File: src/rtl/fifo_ram.sv
// Storage array for stream_fifo: DEPTH x DATA_WIDTH registers, one write port, async read port.
// Latency: write lands at the clock edge; read data follows rdAddr combinationally.
// Backpressure: none; the owner decides when writes are allowed.
// Ports: clk; wrEn/wrAddr/wrData write port; rdAddr/rdData asynchronous read port.
module fifo_ram #(
    parameter int DATA_WIDTH = 16,
    parameter int ADDR_W     = 4,
    parameter int DEPTH      = 1 << ADDR_W
) (
    input  logic                  clk,
    input  logic                  wrEn,
    input  logic [ADDR_W-1:0]     wrAddr,
    input  logic [DATA_WIDTH-1:0] wrData,
    input  logic [ADDR_W-1:0]     rdAddr,
    output logic [DATA_WIDTH-1:0] rdData
);

    // Contents are deliberately not reset; pointers alone define validity.
    logic [DATA_WIDTH-1:0] mem [DEPTH];

    always_ff @(posedge clk) begin
        if (wrEn) begin
            mem[wrAddr] <= wrData;
        end
    end

    assign rdData = mem[rdAddr];

endmodule

File: src/rtl/stream_fifo.sv
// Parametrised synchronous stream FIFO with count, almost flags, sticky errors and flush.
// Latency: writeAck 1 cycle; read 1 cycle (FWFT=0) or head word visible combinationally (FWFT=1).
// Backpressure: push refused when full unless a pop is accepted in the same cycle; pop refused when empty.
// Ports: clk, rstN (async active-low), flush; writeReq/dataIn/writeAck push side;
//        readReq/readAck/dataOut pop side; empty/full/count/almostFull/almostEmpty status;
//        overflow/underflow sticky errors cleared by clearErr.
module stream_fifo #(
    parameter int DATA_WIDTH      = 16,
    parameter int FIFO_LOG_LENGTH = 4,
    parameter int AFULL_LEVEL     = (1 << FIFO_LOG_LENGTH) - 2,
    parameter int AEMPTY_LEVEL    = 2,
    parameter int FWFT            = 0
) (
    input  logic                       clk,
    input  logic                       rstN,
    input  logic                       flush,
    input  logic                       writeReq,
    input  logic [DATA_WIDTH-1:0]      dataIn,
    output logic                       writeAck,
    input  logic                       readReq,
    output logic                       readAck,
    output logic [DATA_WIDTH-1:0]      dataOut,
    output logic                       empty,
    output logic                       full,
    output logic [FIFO_LOG_LENGTH:0]   count,
    output logic                       almostFull,
    output logic                       almostEmpty,
    output logic                       overflow,
    output logic                       underflow,
    input  logic                       clearErr
);

    localparam int DEPTH = 1 << FIFO_LOG_LENGTH;
    localparam int PTR_W = FIFO_LOG_LENGTH + 1;
    localparam logic [PTR_W-1:0] AFULL_CNT  = PTR_W'(AFULL_LEVEL);
    localparam logic [PTR_W-1:0] AEMPTY_CNT = PTR_W'(AEMPTY_LEVEL);

    // Extra MSB on each pointer distinguishes full from empty, so every slot is usable.
    logic [PTR_W-1:0]      putPtr;
    logic [PTR_W-1:0]      getPtr;
    logic                  popAccepted;
    logic                  pushAccepted;
    logic [DATA_WIDTH-1:0] headData;

    assign empty = (putPtr == getPtr);
    assign full  = (putPtr[FIFO_LOG_LENGTH-1:0] == getPtr[FIFO_LOG_LENGTH-1:0]) &&
                   (putPtr[FIFO_LOG_LENGTH] != getPtr[FIFO_LOG_LENGTH]);
    assign count       = putPtr - getPtr;
    assign almostFull  = (count >= AFULL_CNT);
    assign almostEmpty = (count <= AEMPTY_CNT);

    // Flush overrides any traffic in the same cycle, including error detection.
    assign popAccepted  = readReq && !empty && !flush;
    assign pushAccepted = writeReq && (!full || popAccepted) && !flush;

    always_ff @(posedge clk or negedge rstN) begin
        if (!rstN) begin
            putPtr   <= '0;
            getPtr   <= '0;
            writeAck <= 1'b0;
        end else if (flush) begin
            putPtr   <= '0;
            getPtr   <= '0;
            writeAck <= 1'b0;
        end else begin
            writeAck <= pushAccepted;
            if (pushAccepted) putPtr <= putPtr + 1'b1;
            if (popAccepted)  getPtr <= getPtr + 1'b1;
        end
    end

    // Sticky errors: a new error event wins over a simultaneous clearErr.
    always_ff @(posedge clk or negedge rstN) begin
        if (!rstN) begin
            overflow  <= 1'b0;
            underflow <= 1'b0;
        end else begin
            if (writeReq && full && !popAccepted && !flush) overflow <= 1'b1;
            else if (clearErr)                               overflow <= 1'b0;
            if (readReq && empty && !flush)                  underflow <= 1'b1;
            else if (clearErr)                               underflow <= 1'b0;
        end
    end

    fifo_ram #(
        .DATA_WIDTH (DATA_WIDTH),
        .ADDR_W     (FIFO_LOG_LENGTH),
        .DEPTH      (DEPTH)
    ) uRam (
        .clk    (clk),
        .wrEn   (pushAccepted),
        .wrAddr (putPtr[FIFO_LOG_LENGTH-1:0]),
        .wrData (dataIn),
        .rdAddr (getPtr[FIFO_LOG_LENGTH-1:0]),
        .rdData (headData)
    );

    generate
        if (FWFT != 0) begin : gFwft
            // Head word is presented directly; the pop retires it at the acking edge.
            assign readAck = popAccepted;
            assign dataOut = headData;
        end else begin : gReg
            logic                  readAckReg;
            logic [DATA_WIDTH-1:0] dataOutReg;

            always_ff @(posedge clk or negedge rstN) begin
                if (!rstN) begin
                    readAckReg <= 1'b0;
                    dataOutReg <= '0;
                end else if (flush) begin
                    readAckReg <= 1'b0;
                end else begin
                    readAckReg <= popAccepted;
                    if (popAccepted) dataOutReg <= headData;
                end
            end

            assign readAck = readAckReg;
            assign dataOut = dataOutReg;
        end
    endgenerate

endmodule

File: config.mk
export PLATFORM = asap7
export DESIGN_NAME = stream_fifo
export DESIGN_NICKNAME = d
export VERILOG_FILES = /design/src/rtl/fifo_ram.sv /design/src/rtl/stream_fifo.sv
export SDC_FILE = /design/constraint.sdc
export NUM_CORES = 1
export LEC_CHECK = 0
export ABC_AREA = 1
export BUFFER_PORTS_ARGS = -buffer_cell BUFx2_ASAP7_75t_R
export CELL_PAD_IN_SITES_DETAIL_PLACEMENT = 0
export CELL_PAD_IN_SITES_GLOBAL_PLACEMENT = 1
export CORE_MARGIN = 1
export CORE_UTILIZATION = 23
export CORNER = BC
export DETAILED_ROUTE_END_ITERATION = 8
export GPL_TIMING_DRIVEN = 0
export HOLD_SLACK_MARGIN = 15.0
export PLACE_DENSITY_LB_ADDON = 0.1
export SLEW_MARGIN = 20
export SYNTH_ARGS = -nofsm -noshare
export SYNTH_HDL_FRONTEND = slang
export SYNTH_SLANG_ARGS = --single-unit
File: constraint.sdc
# times in ps, capacitances in fF
create_clock -name clk -period 530 [get_ports clk]
set_input_delay 159 -clock clk [delete_from_list [all_inputs] [get_ports clk]]
set_output_delay 159 -clock clk [all_outputs]
set_load 1 [all_outputs]
== Word-level counts from Yosys, hierarchy flattened ==
Memories as Yosys holds them, arrays and structs flattened. A register that Yosys moved wholly into a read port is not among the register bits.
Cells that the tools add are included.

* $add $sub $neg: 3
* Order comparisons: 2
* Equal/unequal tests: 3
* Multiplexer cells: 11
* Bitwise logic cells: 1
* Reduce and logical (&&, ||, !) cells: 21

{| class="wikitable"
|+ Operators by type and width
! operator !! number
|-
| $mux W5 || 4
|-
| $add A5 B1 Y5 const B || 2
|-
| $logic_and A1 B1 Y1 || 10
|-
| $reduce_bool A2 Y1 || 4
|-
| $mux W1 || 7
|-
| $eq A5 B5 Y1 || 1
|-
| $ge A5 B4 Y1 const B || 1
|-
| $le A5 B2 Y1 const B || 1
|-
| $logic_not A1 Y1 || 5
|-
| $sub A5 B5 Y5 || 1
|-
| $eq A4 B4 Y1 || 1
|-
| $reduce_and A2 Y1 || 1
|-
| $logic_or A1 B1 Y1 || 1
|-
| $ne A1 B1 Y1 || 1
|-
| $not A1 Y1 || 1
|}

* Register bits: 14
* Memory bits (writable): 256
* Input port bits: 22
* Output and inout port bits: 29
* Logic and storage cells: 48
* Memories kept: 1

{| class="wikitable"
|+ Memory list
! memory !! depth !! bits a word !! read ports !! clocked after Yosys merged registers in !! write ports !! line !! source
|-
| uRam.mem || 16 || 16 || 1 || 1 || 1 || fifo_ram.sv:19 || <nowiki>logic [DATA_WIDTH-1:0] mem [DEPTH];</nowiki>
|}

== Longest topological paths before layout ==
* Depth in word-level cells: 9
* Mapped depth: 11
* Gate-level depth less buffers: 9

== Hierarchy ==
From an unflattened synthesis, not the netlist that was laid out.

* Cells, all modules: 1593
* Area total of the unflattened synthesis: 213.451 um2

{| class="wikitable"
|+ Modules (own cells, without submodules)
! module !! instances !! cells an instance !! area an instance (um2) !! seq. area each (um2)
|-
| fifo_ram || 1 || 1399 || 186.522 || 74.650
|-
| stream_fifo || 1 || 194 || 26.929 || 11.372
|}

== Worst setup path before layout ==
No wires, ideal clock.

* Path type: reg2out
* From: reg getPtr[1]
* To: out almostFull
* Data arrival time: 242.6 ps
* Data required time: 371.0 ps
* Setup slack: 128.4 ps
* Stages on the path, launching flop included: 11
* Path buffers: 2
* Cell sequence: DFFASRHQNx1 BUFx2 INVx1 BUFx2 NOR2x1 MAJx2 AOI21x1 FAx1 INVx1 NOR2x1 AO21x1

* Word-level cells in the longest chain between the ends: 2

{| class="wikitable"
|+ Ends and longest elaborated chain
! element !! line !! source
|-
| from (decl) || stream_fifo.sv:40 || <nowiki>logic [PTR_W-1:0] getPtr;</nowiki>
|-
| from (signal assigned) || stream_fifo.sv:68 || <nowiki>if (popAccepted) getPtr <= getPtr + 1'b1;</nowiki>
|-
| $sub A5 B5 Y5 || stream_fifo.sv:48 || <nowiki>assign count = putPtr - getPtr;</nowiki>
|-
| named net count[3] || stream_fifo.sv:25 || <nowiki>output logic [FIFO_LOG_LENGTH:0] count,</nowiki>
|-
| $ge A5 B4 Y1 || stream_fifo.sv:49 || <nowiki>assign almostFull = (count >= AFULL_CNT);</nowiki>
|-
| to (decl) || stream_fifo.sv:26 || <nowiki>output logic almostFull,</nowiki>
|}

The timed path passes the listed nets, and every way through them passes these cells.

== Worst setup path after layout ==
* From: reg getPtr[0]
* To: out almostFull

* Word-level cells in the longest chain between the ends: 2

{| class="wikitable"
|+ Ends and longest elaborated chain
! element !! line
|-
| $sub A5 B5 Y5 || stream_fifo.sv:48
|-
| $ge A5 B4 Y1 || stream_fifo.sv:49
|}

No other way between the ends.

==> metrics <==
status=complete, no violations; ANT nets after route=0; HPWL after DPL=6.97 mm; wire length per cell=3.95 um; Num CTS Buffers=20; crit path cell chain=BUFx3 > INVx1 > BUFx2 > BUFx2 > NAND2x1 > AOI21x1 > FAx1 > INVx1 > NOR2x1 > AO21x1 > BUFx2; Distinct cells, synth=29; final WL=9.47 mm; DRC Markers=0; Post CTS Setup Buffer Count=0; worst hold start=uRam.mem[9][8]; fmax=1950 MHz; area of the multi-input gates=137 sq um; Port Buffers=34; Peak VDD IR=2930 uV; Worst-path clk slew=14 ps; Worst path slowest cell=FAx1; critical path class=register to primary output; pin count of the biggest net entering global routing=31; CP most frequent cell=BUFx2; most frequently used flop master after synthesis=DFFHQNx1; Synth Warn #=1; worst reg2reg path endpoint=uRam.mem[4][11]; Place WS=80.2 ps; routed wl M4=454 um; FP Rows=122; share of layout cells above drive strength 1=17.4%; H-Tree Depth=1; Critical Path Source Type=register; syn_area_per_cell=0.126 sq um; worst hold path type=register to register; Hold EP=uRam.mem[9][8]; Max Cap Violations=0; crit path max fanout=10; top routing layer in use=M5; flops & latches, synth=286; layout overhead on the synthesized area=8.74%; CTS tree=built; first-pass GRT wire length=12.6 mm; setup TNS=0 ps; Fill cells=4932; Worst Max-Slew Pin Slew=118 ps; Synth area leader=DFFHQNx1; synth top area cells=DFFHQNx1 (30%), NAND3x1 (15%), OAI21x1 (13%), NAND2x1 (8.6%), AO21x1 (8.4%); WHS Path Cells=3; clk sinks=286; Max Clock Skew=10.3 ps; Max Slew Vio Count=0; core area=1090 sq um; CTS Root Buffer Type=BUFx8; async set-or-reset flop fraction in the synthesized netlist=10.5%; Die X=35.1 um; Pwr per Cell Area=9810 nW/um^2; Die Y=35.1 um; CP top delay family=buffers and inverters; Hold WS=42.7 ps; synth cell count leaders=INVx1 (291), OAI21x1 (280), DFFHQNx1 (256); CTS max path bufs=3; CP required=371 ps; CP peak stage delay=42 ps; Crit Reg-Reg Startpoint=getPtr[1]; cells on worst reg2reg path=10; vias in the first global route=15800; DR vias/cell=7.53; antenna cells=0; gpl congestion=0.573; min Tclk post-route=512 ps; initial DRC count=218; M3 Wirelength=4.57 mm; effective utilization at floorplan=23.1%; I/O Pins=51; Worst EP arrival=353 ps; PostCTS Resize Cnt=1; WP buf/inv=6; top-area cell type share of the netlist area=29.7%; sequential cell area=86.0 sq um; Die ar.=1230 sq um; register area share after synthesis=34.2%; Final setup violation count=0; R2R Setup Slk=219 ps; CP endpoint kind=primary output; Slew HR=63.2%; Vias=18100; Pre-Repair DR Iteration Count=4; worst setup margin=17.8 ps; wl on M2=4.35 mm; global route total overflow=0; fin crit share=96.6%; final hold vios=0; Static Leakage=168 nW; hold buffers post-CTS=0; most frequent cell after synthesis=INVx1; clock latency on the worst-skew pair=75 ps; Post-Synthesis Cells=1993; Synth Cell Area=252 sq um; nets=2102; Total GRT Usage=9.11%; RSZ-0062 raised after global routing=no
==> per-layer routing <==
layer / global-route usage, % / vias up
M1: - / 6553
M2: 23.2 / 10800
M3: 18.6 / 706
M4: 1.31 / 56
M5: 0.801 / 0
M6: 0 / 0
M7: 0 / -
==> worst max-delay path by stage <==
stage          startpoint          to  cells after the start
2_1_floorplan   getPtr[1]  almostFull                     10
3_3_place_gp    getPtr[1]  almostFull                     11
3_5_place_dp    getPtr[1]  almostFull                     11
4_1_cts         getPtr[1]  almostFull                     11
5_1_grt         getPtr[0]  almostFull                     11
6_report        getPtr[0]  almostFull                     11
==> stage by stage <==
step	utilization (%)	cells	cell area, sq um	power (mW)
after floorplan	-	2022	253	1.67
after global placement	24.3	2362	264	1.88
after detailed placement	24.3	2362	264	1.88
after CTS	25.1	2398	274	2.70
after global routing	25.1	2398	274	2.76
final	25.1	2398	274	2.68
==> final cells by class <==
type                    instances  share of cell area, %
flip-flops and latches        286                   31.4
clock buffers                  31                   3.25
inverters                     291                   4.66
plain buffers                 192                   5.82
repair buffers                 34                  0.906
tie cells                      30                  0.479
clock inverters                 5                  0.144
well taps                     306                   3.26
multi-input cells            1223                   50.1
==> cell families after synthesis <==
| logic type | after synthesis | share of synthesized area [%] |
|---|---|---|
| and+or+nand+nor | 558 | 26.5 |
| other | 1 | 0.0174 |
| xor gates and xnor gates | 8 | 0.510 |
| adders and majority gates | 3 | 0.214 |
| buffers and inverters | 483 | 11.4 |
| AOI/OAI and AO/OA | 654 | 27.2 |
| DFF | 286 | 34.2 |
==> layout by cell type, fill, tap and decap left out, drive strengths merged, types with 2 or more instances in the layout <==
master	count
AND2	24
AND3	2
AO21	241
AO32	2
AOI21	73
BUF	257
DFFASRHQN	30
DFFHQN	256
FA	2
INV	296
NAND2	252
NAND3	238
NOR2	39
OA21	52
OA211	6
OAI21	280
TIEHI	30
XOR2	8
==> registers in the layout, summed over array words and instances, names as in the netlist <==
signal / flops
dataOut: 16
getPtr: 5
overflow: 1
putPtr: 5
readAck: 1
uRam.mem: 256
underflow: 1
writeAck: 1
==> worst reg2reg max path, stage by stage, from the launching register on <==
cell and delay, ps:
DFFASRHQNx1 50, BUFx2 27, XOR2x2 28, NOR2x1 17
NAND3x1 16, OAI21x1 23, NOR2x1 23, BUFx2 36
BUFx2 44, NAND3x1 29, NAND2x1 11
==> power by group <==
group	leakage (nW)	internal [mW]	switching (mW)
clock	9.15	0.481	0.349
sequential	44.2	0.972	0.0635
combinational	115	0.305	0.513
total	168	1.76	0.926
Note: power is estimated with default switching activity, not from simulation.
